--- config.mk ---
export PLATFORM = asap7
export DESIGN_NAME = load_store_unit
export DESIGN_NICKNAME = d
export VERILOG_FILES = /design/src/rtl/lsu_pkg.sv /design/src/rtl/lsu_align.sv /design/src/rtl/load_store_unit.sv
export SDC_FILE = /design/constraint.sdc
export NUM_CORES = 1
export LEC_CHECK = 0
export ABC_AREA = 1
export BUFFER_PORTS_ARGS = -buffer_cell BUFx2_ASAP7_75t_R
export CAP_MARGIN = 15
export CORE_MARGIN = 2.5
export CORE_UTILIZATION = 50
export CORNER = BC
export DETAILED_ROUTE_END_ITERATION = 6
export PLACE_DENSITY = 0.86
export SYNTH_ARGS = -nofsm -noshare
export SYNTH_HDL_FRONTEND = slang
export SYNTH_SLANG_ARGS = --single-unit
export TNS_END_PERCENT = 30
--- constraint.sdc ---
# times in ps, capacitances in fF
create_clock -name clk -period 326 [get_ports clk]
set_input_delay 16.3 -clock clk [delete_from_list [all_inputs] [get_ports clk]]
set_output_delay 16.3 -clock clk [all_outputs]
set_load 2 [all_outputs]
--- src/rtl/lsu_pkg.sv ---
// Shared definitions for the load/store unit: funct3 codes, FSM encoding,
// lane masks and request legality helpers.
package lsu_pkg;

  localparam logic [2:0] F3_B  = 3'b000;
  localparam logic [2:0] F3_H  = 3'b001;
  localparam logic [2:0] F3_W  = 3'b010;
  localparam logic [2:0] F3_BU = 3'b100;
  localparam logic [2:0] F3_HU = 3'b101;

  typedef enum logic [2:0] {
    IDLE = 3'd0,
    RD   = 3'd1,
    CAP  = 3'd2,
    MRG  = 3'd3,
    WR   = 3'd4,
    ERR  = 3'd5
  } lsu_state_e;

  localparam logic [31:0] LANE_MASK_B = 32'h0000_00FF;
  localparam logic [31:0] LANE_MASK_H = 32'h0000_FFFF;

  function automatic logic f3_illegal(input logic we, input logic [2:0] f3);
    if (we) return !(f3 inside {F3_B, F3_H, F3_W});
    return !(f3 inside {F3_B, F3_H, F3_W, F3_BU, F3_HU});
  endfunction

  // f3[1:0] encodes size for every legal code: 00 byte, 01 half, 10 word.
  function automatic logic misaligned(input logic [2:0] f3, input logic [1:0] lane);
    return ((f3[1:0] == 2'b01) && lane[0]) || ((f3[1:0] == 2'b10) && (lane != 2'b00));
  endfunction

endpackage

--- src/rtl/lsu_align.sv ---
// Combinational lane logic: load extract with sign/zero extension and
// sub-word store merge into the word read back from memory.
module lsu_align
  import lsu_pkg::*;
(
  input  logic [2:0]  f3_i,
  input  logic [1:0]  lane_i,
  input  logic [31:0] rdata_i,
  input  logic [15:0] st_data_i,
  output logic [31:0] ld_data_o,
  output logic [31:0] merged_o
);

  logic [7:0]  byte_sel;
  logic [15:0] half_sel;
  logic [4:0]  sh;
  logic [31:0] mask;
  logic [31:0] data_sh;

  assign sh       = {lane_i, 3'b000};
  assign byte_sel = rdata_i[sh +: 8];
  assign half_sel = lane_i[1] ? rdata_i[31:16] : rdata_i[15:0];

  always_comb begin
    ld_data_o = rdata_i;
    case (f3_i)
      F3_B:    ld_data_o = {{24{byte_sel[7]}}, byte_sel};
      F3_BU:   ld_data_o = {24'h0, byte_sel};
      F3_H:    ld_data_o = {{16{half_sel[15]}}, half_sel};
      F3_HU:   ld_data_o = {16'h0, half_sel};
      default: ld_data_o = rdata_i;
    endcase
  end

  assign mask     = ((f3_i == F3_B) ? LANE_MASK_B : LANE_MASK_H) << sh;
  assign data_sh  = {16'h0, st_data_i} << sh;
  assign merged_o = (rdata_i & ~mask) | (data_sh & mask);

endmodule

--- src/rtl/load_store_unit.sv ---
// RV32I load/store unit in front of a single-port word memory; sub-word
// stores are read-modify-write. Define LSU_BOUNDS_CHECK_EN to fault word
// indices >= MEM_WORDS.
//
//   state | meaning
//   IDLE  | ready for a request; response pulse shown here
//   RD    | memory read issued
//   CAP   | load data extracted from memory word
//   MRG   | store lane merged into memory word
//   WR    | memory write issued
//   ERR   | rejected request, error response next
module load_store_unit
  import lsu_pkg::*;
#(
  parameter int MEM_WORDS = 257,
  parameter int ADDR_W    = 32
) (
  input  logic              clk,
  input  logic              rst,
  input  logic              req_valid,
  output logic              req_ready,
  input  logic              req_we,
  input  logic [2:0]        req_funct3,
  input  logic [ADDR_W-1:0] req_addr,
  input  logic [31:0]       req_wdata,
  output logic              rsp_valid,
  output logic [31:0]       rsp_rdata,
  output logic              rsp_err,
  output logic [ADDR_W-1:0] mem_addr,
  output logic [31:0]       mem_wdata,
  output logic              mem_wen,
  output logic              mem_ren,
  input  logic [31:0]       mem_rdata
);

`ifdef LSU_BOUNDS_CHECK_EN
  localparam bit BOUNDS_EN = 1'b1;
`else
  localparam bit BOUNDS_EN = 1'b0;
`endif

  lsu_state_e        state_q, state_d;
  logic [2:0]        f3_q, f3_d;
  logic              we_q, we_d;
  logic [1:0]        lane_q, lane_d;
  logic [ADDR_W-1:0] addr_q, addr_d;
  logic [31:0]       wdata_q, wdata_d;
  logic              rsp_valid_q, rsp_valid_d;
  logic              rsp_err_q, rsp_err_d;
  logic [31:0]       rsp_rdata_q, rsp_rdata_d;

  logic [ADDR_W-1:0] word_idx;
  logic              req_bad;
  logic [31:0]       ld_data;
  logic [31:0]       merged;

  assign word_idx = {2'b00, req_addr[ADDR_W-1:2]};
  assign req_bad  = f3_illegal(req_we, req_funct3)
                  || misaligned(req_funct3, req_addr[1:0])
                  || (BOUNDS_EN && (word_idx >= ADDR_W'(MEM_WORDS)));

  lsu_align u_align (
    .f3_i      (f3_q),
    .lane_i    (lane_q),
    .rdata_i   (mem_rdata),
    .st_data_i (wdata_q[15:0]),
    .ld_data_o (ld_data),
    .merged_o  (merged)
  );

  // wdata_q holds the raw store data until MRG overwrites it with the merged word.
  always_comb begin
    state_d     = state_q;
    f3_d        = f3_q;
    we_d        = we_q;
    lane_d      = lane_q;
    addr_d      = addr_q;
    wdata_d     = wdata_q;
    rsp_valid_d = 1'b0;
    rsp_err_d   = 1'b0;
    rsp_rdata_d = 32'h0;
    case (state_q)
      IDLE: begin
        if (req_valid) begin
          f3_d   = req_funct3;
          we_d   = req_we;
          lane_d = req_addr[1:0];
          addr_d = word_idx;
          if (req_bad) begin
            state_d = ERR;
          end else begin
            wdata_d = req_wdata;
            state_d = (req_we && (req_funct3 == F3_W)) ? WR : RD;
          end
        end
      end
      RD:  state_d = we_q ? MRG : CAP;
      CAP: begin
        rsp_valid_d = 1'b1;
        rsp_rdata_d = ld_data;
        state_d     = IDLE;
      end
      MRG: begin
        wdata_d = merged;
        state_d = WR;
      end
      WR: begin
        rsp_valid_d = 1'b1;
        state_d     = IDLE;
      end
      ERR: begin
        rsp_valid_d = 1'b1;
        rsp_err_d   = 1'b1;
        state_d     = IDLE;
      end
      default: state_d = IDLE;
    endcase
  end

  always_ff @(posedge clk) begin
    if (rst) begin
      state_q     <= IDLE;
      f3_q        <= 3'b000;
      we_q        <= 1'b0;
      lane_q      <= 2'b00;
      addr_q      <= '0;
      wdata_q     <= 32'h0;
      rsp_valid_q <= 1'b0;
      rsp_err_q   <= 1'b0;
      rsp_rdata_q <= 32'h0;
    end else begin
      state_q     <= state_d;
      f3_q        <= f3_d;
      we_q        <= we_d;
      lane_q      <= lane_d;
      addr_q      <= addr_d;
      wdata_q     <= wdata_d;
      rsp_valid_q <= rsp_valid_d;
      rsp_err_q   <= rsp_err_d;
      rsp_rdata_q <= rsp_rdata_d;
    end
  end

  assign req_ready = (state_q == IDLE);
  assign mem_ren   = (state_q == RD);
  assign mem_wen   = (state_q == WR);
  assign mem_addr  = addr_q;
  assign mem_wdata = wdata_q;
  assign rsp_valid = rsp_valid_q;
  assign rsp_err   = rsp_err_q;
  assign rsp_rdata = rsp_rdata_q;

endmodule

**Word level (Yosys, flattened, before mapping)**

Cells that the tools add are included.

- Equal/unequal tests: 16
- Shifts and indexed selects: 3
- Muxes and demuxes: 16
- Bitwise operators: 5
- Reductions and logical operators: 18

Operators by type and width:

| operator | number |
|---|---|
| 32-bit one-hot mux with 4 select lines | 1 |
| 32-bit AND | 2 |
| 32-bit 2-to-1 mux | 2 |
| 32-bit one-hot mux with 2 select lines | 1 |
| 16-bit 2-to-1 mux | 2 |
| 32-bit NOT | 1 |
| 32-bit bitwise OR | 1 |
| 32-bit by 6-bit variable part select with 8-bit output | 1 |
| 16-bit by 5-bit << shifter with 32-bit output | 1 |
| 32-bit by 5-bit << shifter with 32-bit output | 1 |
| 3-bit == test (second input constant) | 6 |
| 3-bit by 1-bit == test with 1-bit output (second input constant) | 3 |
| 3-bit by 2-bit == test with 1-bit output (second input constant) | 3 |
| 3-bit logical NOT | 3 |
| 3-bit 2-to-1 mux | 3 |
| 3-bit one-hot mux with 3 select lines | 1 |
| 1-bit 2-to-1 mux | 6 |
| 5-bit nonzero test | 1 |
| 2-bit inequality test (second input constant) | 2 |
| 2-bit nonzero test | 2 |
| 1-bit logical AND | 3 |
| 3-bit AND reduction | 1 |
| 3-bit nonzero test | 1 |
| 3-bit OR reduction | 1 |
| 7 further kinds | 9 |

- Flip-flop bits (word level): 105
- Input port bits: 103
- Output and inout bits: 101
- Word-level logic and storage cells: 67

**Logic depth before layout (Yosys ltp)**

Gate-level depths: netlist of run 1.

- Depth in word-level cells: 9
- Depth in mapped cells: 10
- Mapped depth without buffers: 8

**By module**

Synthesis of run 1 repeated with hierarchy kept, for this count alone.

- Cells, all modules: 858
- Area, all modules: 103.489 um2

By module, submodules not included:

| module | times used | cells each | area an instance (um2) | seq. area each (um2) |
|---|---|---|---|---|
| load_store_unit | 1 | 591 | 73.979 | 30.618 |
| lsu_align | 1 | 267 | 29.510 | 0.000 |

**Worst setup path before layout of run 1**

No wires, ideal clock.

- Kind: reg-to-reg
- Start: register state_q[2]
- End: register wdata_q[0] (netlist: mem_wdata[0])
- Setup time: 14.0 ps
- Arrival: 178.7 ps
- Data required time: 312.0 ps
- Setup slack: 133.2 ps
- Cell stages (with the launch flop): 8
- Path buffers: 0
- Period minus slack after synthesis: 192.8 ps
- Cells stage by stage: DFFHQNx1 -> INVx2 -> NOR2x2 -> NAND2x2 -> NOR2x2 -> AOI21x1 -> NAND2x1 -> AOI21x1

- Cells in the longest elaborated chain, start to end: 3
- Elaborated cells between the ends (all ways): 7
- Those cells by class: eq/ne: 3; mux: 1; reduce/logical: 3

RTL lines:

| element | line | RTL |
|---|---|---|
| from (decl) | load_store_unit.sv:42 | `lsu_state_e state_q, state_d;` |
| from (signal assigned) | load_store_unit.sv:132 | `state_q <= state_d;` |
| 3-bit logical NOT / 3-bit by 2-bit == test with 1-bit output (equally long branches) | load_store_unit.sv:82 | `case (state_q)` |
| 2-bit inequality test (no source line) / 2-bit nonzero test (equally long branches) | -- |  |
| 3-bit AND reduction (no source line) | -- |  |
| to (signal assigned) | load_store_unit.sv:137 | `wdata_q <= wdata_d;` |
| to (decl) | load_store_unit.sv:47 | `logic [31:0] wdata_q, wdata_d;` |

Several ways; a longest one is shown, not always the timed one.
A chain may end at the register's enable or synchronous reset.

**Worst setup path after layout of run 1**

- Start: register lane_q[1]
- End: register rsp_rdata_q[28] (netlist: rsp_rdata[28])

- Cells in the longest elaborated chain, start to end: 2
- Elaborated cells between the ends (all ways): 3
- Those cells by class: shift: 1; mux: 2

RTL lines:

| element | line | RTL |
|---|---|---|
| from (decl) | load_store_unit.sv:45 | `logic [1:0] lane_q, lane_d;` |
| from (signal assigned) | load_store_unit.sv:135 | `lane_q <= lane_d;` |
| 32-bit by 6-bit variable part select with 8-bit output / 16-bit 2-to-1 mux (equally long branches) | lsu_align.sv:21, lsu_align.sv:22 |  |
| 32-bit one-hot mux with 4 select lines (*) | lsu_align.sv:26 | `case (f3_i)` |
| to (signal assigned) | load_store_unit.sv:140 | `rsp_rdata_q <= rsp_rdata_d;` |
| to (decl) | load_store_unit.sv:50 | `logic [31:0] rsp_rdata_q, rsp_rdata_d;` |

Every way passes the cells marked *; elsewhere a longest branch is shown, timed or not.

==> summary.txt, run 1 <==
Clocking
  – Worst skew pair latency: 50 ps
  – CTS buffer count: 9
  – Setup repair bufs after CTS: 0
  – Root buffer cell: BUFx4
  – CTS tree: done
  – H-tree levels: 3
  – CTS resizes: 0
  – Clk buf depth: 2
  – Worst-path clk slew: 23 ps
  – CTS Sinks: ~110

Synth
  – Avg Synthesized Cell Area: about 0.12 µm²
  – Area share of the largest cell type after synthesis: 34.4%
  – Syn. warnings: 1
  – Post-synthesis cell type count: 28
  – Largest area contributor in the netlist: DFFHQNx1
  – Synthesis-stage register bit count: 105
  – Mapped Area: 89.1 µm²
  – Synth top area cells: DFFHQNx1, AOI21x1, OA21x2
  – Mapped Cells: 747
  – Register area share after synthesis: 34.4%

Layout
  – Commonest non-fill, non-tap cell in the layout: BUFx2
  – Most frequent cells in the layout: BUFx2, INVx1, DFFHQNx1, AOI21x1, NAND2x1
  – Fin util: 68.8%
  – Final Cell Area: 118 µm²
  – Share of layout cells above drive strength 1: between 40% and 50%
  – FILL cells: 828
  – Layout area overhead: 32.9%
  – Nets@finish: 1,207
  – Finished Layout Cells: 1,203
  – ANT cells: 0

Setup path
  – Crit path max fanout: 32
  – Worst path bufs/invs: 2
  – Flop-to-flop setup slack: 73 ps
  – Reg-to-reg endpoint: rsp_rdata[28]
  – Critical Path RT: 363 ps
  – CP peak stage delay: 73 ps
  – CP delay by family, top: flip-flops
  – Critical Path End Type: register
  – WS Path Type: reg2reg
  – R2R cell count: 7
  – Critical path, cell by cell: BUFx6f > AND2x2 > AO21x1 > AND3x1 > AOI21x1 > BUFx6f > AOI21x1
  – Reg2reg start: lane_q[1]
  – Worst path arrival time: 290 ps
  – Startpoint types: register
  – Critical path's slowest cell: DFFHQNx1

STA
  – Max frequency: 3.95 GHz
  – Final hold slack: just over 3 ps
  – Final Max Tran Viols: 0
  – Minimum clock period: 253 ps
  – Endpoints failing hold: 0
  – Measured slew at the worst slew-check pin: roughly 130 ps
  – Final setup skew: 3.35 ps
  – Relative slew slack: 59.3%
  – RSZ-0062 raised after global routing: no
  – Period utilization: slightly below 80%
  – # setup viols final: 0
  – Setup ws final: 73.1 ps
  – Setup TNS: 0 ps

Power and ir drop
  – Total power: 1.63 mW
  – Worst VDD drop: 3.69 mV
  – Cell Pwr Density: 13,800 nW/µm²
  – LEAKAGE: 72.2 nW

Floorplan
  – Die ar.: ~340 µm²
  – Io pins: between 200 and 250
  – Die X: 18.4 µm
  – Site Rows: 48
  – Starting Density: 51.8%
  – Core Area: 172 µm²
  – Die span in y: approximately 18 µm

Hold path
  – Hold Startpoint: req_addr[26]
  – WHS Path Cells: 4
  – Worst Hold End: mem_addr[24]
  – Worst hold path class: in2reg

Routing
  – Via count: a little under 8,000
  – DRC viols: 0
  – Via-per-instance ratio: 6.46
  – Routed Antenna Nets: 0
  – WL final: 2.59 mm
  – Drt wl/cell: 2.16 µm
  – Initial DRC count: approximately 190
  – Pre-Repair DR Iteration Count: 4

Global route
  – First-pass GRT wire length: 3.99 mm
  – Vias in the first global route: 7,489
  – Overflow after GRT: 0
  – Total GRT Usage: 9.20%
  – Largest net degree at the start of global routing: 47

Job
  – Max Cap Viol: 0

Placed design
  – Hpwl dp: approximately 1.9 mm
  – Routability cong.: around 0.57
  – # port buffers: 201
  – Pre-CTS WS: 76.3 ps
  – Placed Area: a little over 100 µm²
  – Placed cell count: 1,008

Status
  – Status: finished clean
-- worst register-to-register path: cells and delay by family (launching register included) --
kind,cells,stage delay [ps]
AND/OR/NAND/NOR,2,50
AO/OA/AOI/OAI,3,54
buffers and inverters,2,64
flip-flops,1,73
-- report_power, final --
part	internal, mW	leakage (nW)	switching, mW
registers	0.588	17.1	0.0364
logic	0.313	54.0	0.444
clock network	0.0894	1.03	0.162
-- registers in the layout, summed over array words and instances (netlist names) --
| signal | flops |
|---|---|
| mem_addr | 30 |
| f3_q | 3 |
| we_q | 1 |
| rsp_rdata | 32 |
| mem_wdata | 32 |
| state_q | 3 |
| lane_q | 2 |
| rsp_err | 1 |
| rsp_valid | 1 |
-- cell usage after synthesis --
cell type / number
OA21x2: 78
NAND2x2: 12
AND2x2: 18
NOR3x1: 1
NOR2x1: 48
AND3x1: 4
TIELOx1: 1
XOR2x1: 1
INVx2: 4
BUFx3: 10
OAI21x1: 40
AND2x4: 1
XNOR2x2: 1
NAND2x1: 84
NAND3x1: 2
DFFHQNx1: 105
NOR2x2: 4
INVx3: 2
AND4x1: 2
BUFx2: 34
AOI21x1: 91
INVx1: 113
AO21x1: 55
BUFx4f: 2
BUFx6f: 3
AOI22x1: 23
OA211x2: 1
OR2x2: 7
-- cell type report --
| type | instances | area, µm² | share of cell area (%) |
|---|---|---|---|
| tap | 96 | 2.80 | 2.36 |
| sequential | 105 | 30.6 | 25.9 |
| clock inverter | 2 | 0.175 | 0.148 |
| inverter | 119 | 5.32 | 4.49 |
| timing repair buffer | 394 | 29.1 | 24.6 |
| clock buffer | 12 | 1.22 | 1.03 |
| tie | 2 | 0.0875 | 0.0739 |
| multi-input combinational | 473 | 49.1 | 41.5 |
-- cells by family (layout without fill, tap and decap cells) --
family	count (synthesis)	in the layout	synth area share, %
compound gates	288	288	35.4
xor+xnor	2	2	0.376
buf+inv	168	527	10.5
flops	105	105	34.4
other cells	1	2	0.0491
simple gates	183	183	19.4
-- routing by layer --
layer / global-route usage (%) / wire length [µm] / part of all wire [%] / up-vias
M5: 3.36 / 136 / 5.2 / 2
M6: 0 / 0 / 0 / 0
M7: 0 / 0 / 0 / -
M3: 18.1 / 1210 / 47 / 566
M2: 17.6 / 823 / 32 / 3990
M4: 6.01 / 424 / 16 / 111
M1: - / - / - / 3106
-- what timing repair did --
action,in CTS,in global routing
endpoints found under the hold margin,102,1
setup endpoints to repair,0,0
hold buffers,180,1
-- worst max-delay path by stage --
stage / from / to / slack (ps) / cells after the start
floorplan: state_q[2] / mem_wdata[0] / 133 / 7
global placement: lane_q[1] / rsp_rdata[25] / 79 / 6
detailed placement: lane_q[1] / rsp_rdata[27] / 76 / 7
CTS: state_q[2] / mem_wdata[31] / 79 / 8
global route: state_q[2] / mem_wdata[29] / 68 / 8
finish: lane_q[1] / rsp_rdata[28] / 73 / 7
Power figures use the tool's default switching activity.
==> run 2, diff against run 1 <==
- clock period: 326 -> 250 ps (I/O delays scaled with it)
==> run 2 against run 1 <==
First-iteration DRC count down 23%; cell count up 4.5%; largest cell class unchanged; worst setup slack worse by 65 ps.
==> summary.txt, run 2 (synthesized netlist as in run 1, its figures left out) <==
STA
  – Final hold slack: 1.26 ps (-1.82 ps)
  – Final Max Tran Viols: 0 (unchanged)
  – Period utilization: 96.9% (+19 points)
  – Max frequency: 4.13 GHz (+4.3%)
  – Relative slew slack: 62.6% (+3.3 points)
  – RSZ-0062 raised after global routing: no
  – Final setup skew: 4.68 ps (+1.33 ps)
  – Setup TNS: 0 ps (unchanged)
  – Endpoints failing hold: 0 (unchanged)
  – # setup viols final: 0 (unchanged)
  – Minimum clock period: 242 ps (-10.5 ps)
  – Measured slew at the worst slew-check pin: 120 ps (-10.7 ps)

Clocking
  – CTS resizes: 0 (unchanged)
  – Root buffer cell: BUFx4
  – CTS Sinks: 105 (unchanged)
  – Worst skew pair latency: 52 ps (+2 ps)
  – Clk buf depth: 2 (unchanged)
  – Worst-path clk slew: 26 ps (+3 ps)
  – CTS buffer count: 9 (unchanged)
  – CTS tree: done
  – H-tree levels: 3 (unchanged)

Routing
  – Drt wl/cell: 2.23 µm (+3.3%)
  – Via-per-instance ratio: 6.52 (+0.82%)
  – Initial DRC count: 144 (-23%)
  – WL final: 2.80 mm (+7.9%)
  – DRC viols: 0 (unchanged)
  – Via count: 8,191 (+5.4%)
  – Routed Antenna Nets: 0 (unchanged)
  – Pre-Repair DR Iteration Count: 4 (unchanged)

Floorplan
  – Site Rows: 48 (unchanged)
  – Core Area: 172 µm² (unchanged)
  – Io pins: 204 (unchanged)
  – Die span in y: 18.4 µm (unchanged)
  – Starting Density: 51.8% (unchanged)
  – Die ar.: 337 µm² (unchanged)
  – Die X: 18.4 µm (unchanged)

Power and ir drop
  – Cell Pwr Density: 19,200 nW/µm² (+40%)
  – LEAKAGE: 78.1 nW (+8.2%)
  – Worst VDD drop: 6.34 mV (+72%)

Layout
  – Commonest non-fill, non-tap cell in the layout: BUFx2
  – Nets@finish: 1,260 (+4.4%)
  – Share of layout cells above drive strength 1: 50.8% (+2.4 points)
  – Most frequent cells in the layout: BUFx2, INVx1, DFFHQNx1, AOI21x1, NAND2x1
  – ANT cells: 0 (unchanged)
  – FILL cells: 789 (-4.7%)
  – Layout area overhead: 39.3%

Setup path
  – Critical Path End Type: register
  – Critical Path RT: 293 ps (-70 ps)
  – Critical path's slowest cell: DFFHQNx1
  – WS Path Type: reg2reg
  – Worst path arrival time: 285 ps (-5 ps)
  – CP delay by family, top: simple AND/OR/NAND/NOR gates
  – Critical path, cell by cell: INVx2 > NOR2x2 > NAND2x2 > BUFx24 > NAND2x1 > NAND2x2 > NOR2x1 > NOR2x1
  – Startpoint types: register
  – CP peak stage delay: 53 ps (-21 ps)
  – Crit path max fanout: 48 (+50%)
  – Worst path bufs/invs: 2 (unchanged)

Global route
  – First-pass GRT wire length: 4.18 mm (+4.8%)
  – Overflow after GRT: 0 (unchanged)
  – Vias in the first global route: 7,733 (+3.3%)
  – Total GRT Usage: 9.72% (+0.53 points)
  – Largest net degree at the start of global routing: 49 (+4.3%)

Placed design
  – # port buffers: 201 (unchanged)
  – Routability cong.: 0.573 (+0.76%)
  – Hpwl dp: 1.94 mm (+2.1%)

Job
  – Max Cap Viol: 0 (unchanged)

Hold path
  – Worst hold path class: in2reg

Status
  – Status: finished clean
## run 2: cell types whose count changed in the layout (fill, tap and decap cells not counted)
cell,before,now
BUFx12,0,1
BUFx2,383,429
BUFx24,0,4
BUFx3,9,12
BUFx4f,2,0
BUFx6f,3,6
INVx5,1,0
## run 2: metrics by stage
| step | setup WS (ps) | power [mW] | instances | util [%] | area, µm² |
|---|---|---|---|---|---|
| 6_report | 7.63 | 2.39 | 1257 | 72.1 | 124 |
| 5_1_grt | 5.13 | 2.45 | 1257 | 72.1 | 124 |
| 4_1_cts | 17.6 | 2.36 | 1237 | 71.2 | 123 |
| 3_5_place_dp | 23.7 | 1.77 | 1015 | 61.0 | 105 |
| 3_3_place_gp | 29.2 | 1.76 | 1014 | 60.9 | 105 |
| 2_1_floorplan | 57.2 | 1.57 | 748 | - | 89.2 |
## run 2: report_power, final
group / total [mW] / leakage, nW / switching [mW] / internal, mW
sequential: 0.814 / 17.1 / 0.0473 / 0.767
combinational: 1.07 / 58.6 / 0.605 / 0.461
clock: 0.508 / 2.38 / 0.228 / 0.280
total: 2.39 / 78.1 / 0.881 / 1.51
## run 2: timing repair
action                    CTS  global route
hold buffers              207            20
hold endpoints to repair  103            21
setup buffers               0             0
## run 2: final timing paths
check	endpoint	cells after the start	startpoint	slack (ps)
setup / recovery	mem_wdata[12]	8	state_q[2]	8
hold / removal	f3_q[2]	4	req_funct3[2]	1
hold reg to reg	state_q[1]	1	state_q[1]	45
setup reg to reg	mem_wdata[12]	8	state_q[2]	8
## run 2: worst min-delay path, cell delays in order
cell and delay, ps:
BUFx2 11, BUFx2 15, BUFx2 13, OA21x2 16
## run 2: metal layers
metal / up-vias / GRT usage (%) / routed length [µm]
M7: - / 0 / 0
M4: 118 / 6.27 / 449
M3: 614 / 19.5 / 1340
M6: 0 / 0 / 0
M2: 4245 / 18.2 / 862
M1: 3214 / - / -
M5: 0 / 3.59 / 143
## run 2: layout make-up
type	instances	area [µm²]	area share [%]
Multi-Input combinational cell	473	49.1	39.6
Timing Repair Buffer	447	33.6	27.0
Sequential cell	105	30.6	24.7
Inverter	119	5.32	4.29
Tap cell	96	2.80	2.26
Clock buffer	14	2.54	2.04
Tie cell	2	0.0875	0.0705
Clock inverter	1	0.0729	0.0587
==> run 3, diff against run 2 <==
- ABC_AREA: 1 -> not set
==> run 3 against run 2 <==
Power decreased by 5.0%; combinational power decreased by 6%; global-route usage decreased by 0.30 points; critical path depth decreased by 4; fmax decreased by 1.3%; critical endpoint is now req_ready; hold slack improved by 0.48 ps; largest cell class unchanged; largest power group unchanged; highest routed layer unchanged.
==> summary.txt, run 3 <==
Synth
  – Post-synthesis cell type count: 38 (+36%)
  – Area share of the largest cell type after synthesis: 34.3% (-0.039 points)
  – Async set-reset flop share out of synthesis: 0% (unchanged)
  – Syn. warnings: 1 (unchanged)
  – Most frequent cells after synthesis: INVx1, DFFHQNx1, OA21x2
  – Mapped Cells: 686 (-8.2%)
  – Register area share after synthesis: 34.3% (-0.039 points)
  – Post-synth top flop: DFFHQNx1
  – Mapped Area: 89.2 µm² (+0.11%)
  – Synthesis-stage register bit count: 105 (unchanged)
  – Synth top area cells: DFFHQNx1, OA21x2, OA211x2
  – Avg Synthesized Cell Area: 0.130 µm² (+9.0%)
  – Largest area contributor in the netlist: DFFHQNx1
  – Most frequent cell after synthesis: INVx1

Setup path
  – CP delay by family, top: buffers and inverters
  – Critical path's slowest cell: DFFHQNx1
  – Critical path, cell by cell: NAND3x2 > INVx1 > BUFx3 > BUFx2
  – CP peak stage delay: 62 ps (+9 ps)
  – Startpoint types: register
  – Crit path max fanout: 37 (-23%)
  – WS Path Type: reg2out
  – Critical Path End Type: output port
  – Worst path arrival time: 233 ps (-52 ps)
  – Critical Path RT: 238 ps (-55 ps)
  – Worst path bufs/invs: 3 (+1)

STA
  – Final setup skew: 3.57 ps (-1.11 ps)
  – RSZ-0062 raised after global routing: no
  – Endpoints failing hold: 0 (unchanged)
  – # setup viols final: 0 (unchanged)
  – Final Max Tran Viols: 0 (unchanged)
  – Minimum clock period: 246 ps (+3.14 ps)
  – Setup ws final: 4.48 ps (-3.14 ps)
  – Measured slew at the worst slew-check pin: 96.7 ps (-22.9 ps)
  – Period utilization: 98.2% (+1.3 points)
  – Relative slew slack: 69.8% (+7.2 points)
  – Setup TNS: 0 ps (unchanged)
  – Max frequency: 4.07 GHz (-1.3%)

Power and ir drop
  – Cell Pwr Density: 18,700 nW/µm² (-2.8%)
  – LEAKAGE: 73.2 nW (-6.3%)
  – Total power: 2.27 mW (-5.0%)
  – Worst VDD drop: 5.61 mV (-12%)

Floorplan
  – Site Rows: 48 (unchanged)
  – Starting Density: 51.8% (+0.059 points)
  – Die X: 18.4 µm (about the same)
  – Die ar.: 337 µm² (about the same)
  – Io pins: 204 (unchanged)
  – Core Area: 172 µm² (unchanged)
  – Die span in y: 18.4 µm (about the same)

Routing
  – Initial DRC count: 270 (+88%)
  – Via count: 8,070 (-1.5%)
  – Pre-Repair DR Iteration Count: 4 (unchanged)
  – Via-per-instance ratio: 6.96 (+6.9%)
  – Routed Antenna Nets: 0 (unchanged)
  – WL final: 2.78 mm (-0.68%)
  – Drt wl/cell: 2.40 µm (+7.7%)
  – DRC viols: 0 (unchanged)

Layout
  – ANT cells: 0 (unchanged)
  – Most frequent cells in the layout: BUFx2, INVx1, DFFHQNx1, OA21x2, OA211x2
  – Nets@finish: 1,161 (-7.9%)
  – Fin util: 70.5% (-1.6 points)
  – Share of layout cells above drive strength 1: 63.9% (+13 points)
  – Commonest non-fill, non-tap cell in the layout: BUFx2
  – Layout area overhead: 36.0%
  – Finished Layout Cells: 1,159 (-7.8%)
  – FILL cells: 747 (-5.3%)

Placed design
  – Placed cell count: 948 (-6.6%)
  – Pre-CTS WS: 30.6 ps (+6.93 ps)
  – Routability cong.: 0.586 (+2.4%)
  – # port buffers: 201 (unchanged)
  – Hpwl dp: 1.95 mm (+0.51%)

Global route
  – Largest net degree at the start of global routing: 40 (-18%)
  – Overflow after GRT: 0 (unchanged)
  – First-pass GRT wire length: 4.05 mm (-3.2%)
  – Total GRT Usage: 9.43% (-0.30 points)
  – Vias in the first global route: 7,343 (-5.0%)

Clocking
  – CTS tree: done
  – Setup repair bufs after CTS: 0 (unchanged)
  – Worst-path clk slew: 25 ps (about the same)
  – Worst skew pair latency: 51 ps (about the same)
  – CTS buffer count: 9 (unchanged)
  – CTS Sinks: 105 (unchanged)
  – Root buffer cell: BUFx4
  – Clk buf depth: 2 (unchanged)
  – H-tree levels: 3 (unchanged)

Status
  – Status: finished clean

Job
  – Max Cap Viol: 0 (unchanged)

Hold path
  – Worst hold path class: in2reg
-- run 3: what timing repair did --
| item | 4_1_cts | 5_1_grt |
|---|---|---|
| resized for setup | 0 | 1 |
| endpoints found under the hold margin | 104 | 16 |
| endpoints found under the setup margin | 0 | 1 |
| hold buffers | 179 | 16 |
-- run 3: layout make-up --
type                            instances  area [µm²]  area share [%]
Multi-Input combinational cell        394        47.9            39.5
Clock inverter                          5        1.21           0.997
Sequential cell                       105        30.6            25.2
Inverter                              125        5.53            4.55
Tie cell                                2      0.0875          0.0721
Timing Repair Buffer                  421        31.3            25.8
Tap cell                               96        2.80            2.31
Clock buffer                           11        1.79            1.48
-- run 3: path summary, 6_finish.rpt --
path | start | end | slack (ps) | cells after the start
setup / recovery | state_q[1] | req_ready | 4 | 4
hold / removal | rst | rsp_err | 2 | 4
setup reg to reg | state_q[1] | mem_wdata[2] | 22 | 5
hold reg to reg | mem_wdata[30] | mem_wdata[30] | 47 | 2
-- run 3: cell families (layout without fill, tap and decap cells) --
group,count (synthesis),in the layout,share of synthesized area (%)
DFF,105,105,34.3
buffers and inverters,186,562,11.9
xor gates and xnor gates,1,1,0.180
and+or+nand+nor,104,104,10.8
other,1,2,0.0490
AOI/OAI and AO/OA,289,289,42.7
-- run 3: worst register-to-register path: stages, from the launching register on --
cell      delay [ps]
DFFHQNx1          62
NAND3x2           29
AO211x2           51
AOI21x1           37
OA211x2           36
BUFx2             14
-- run 3: power by group --
group | leakage (nW) | internal [mW] | switching, mW
combinational | 54.0 | 0.477 | 0.529
clock | 2.07 | 0.213 | 0.248
sequential | 17.2 | 0.759 | 0.0422
total | 73.2 | 1.45 | 0.819
-- run 3: through the flow --
stage / cell area [µm²] / hold slack (ps)
final: 121 / 1.75
after global routing: 121 / -0.424
after CTS: 120 / 0.0946
after detailed placement: 104 / 31.7
after global placement: 104 / 31.8
after floorplan: 89.3 / 14.8
-- run 3: routing by layer --
layer	global-route usage (%)	wire length (µm)	part of all wire, %
M7	0	0	0
M6	0	0	0
M4	5.95	457	16
M3	19.0	1320	48
M5	2.95	127	4.6
M2	18.1	870	31
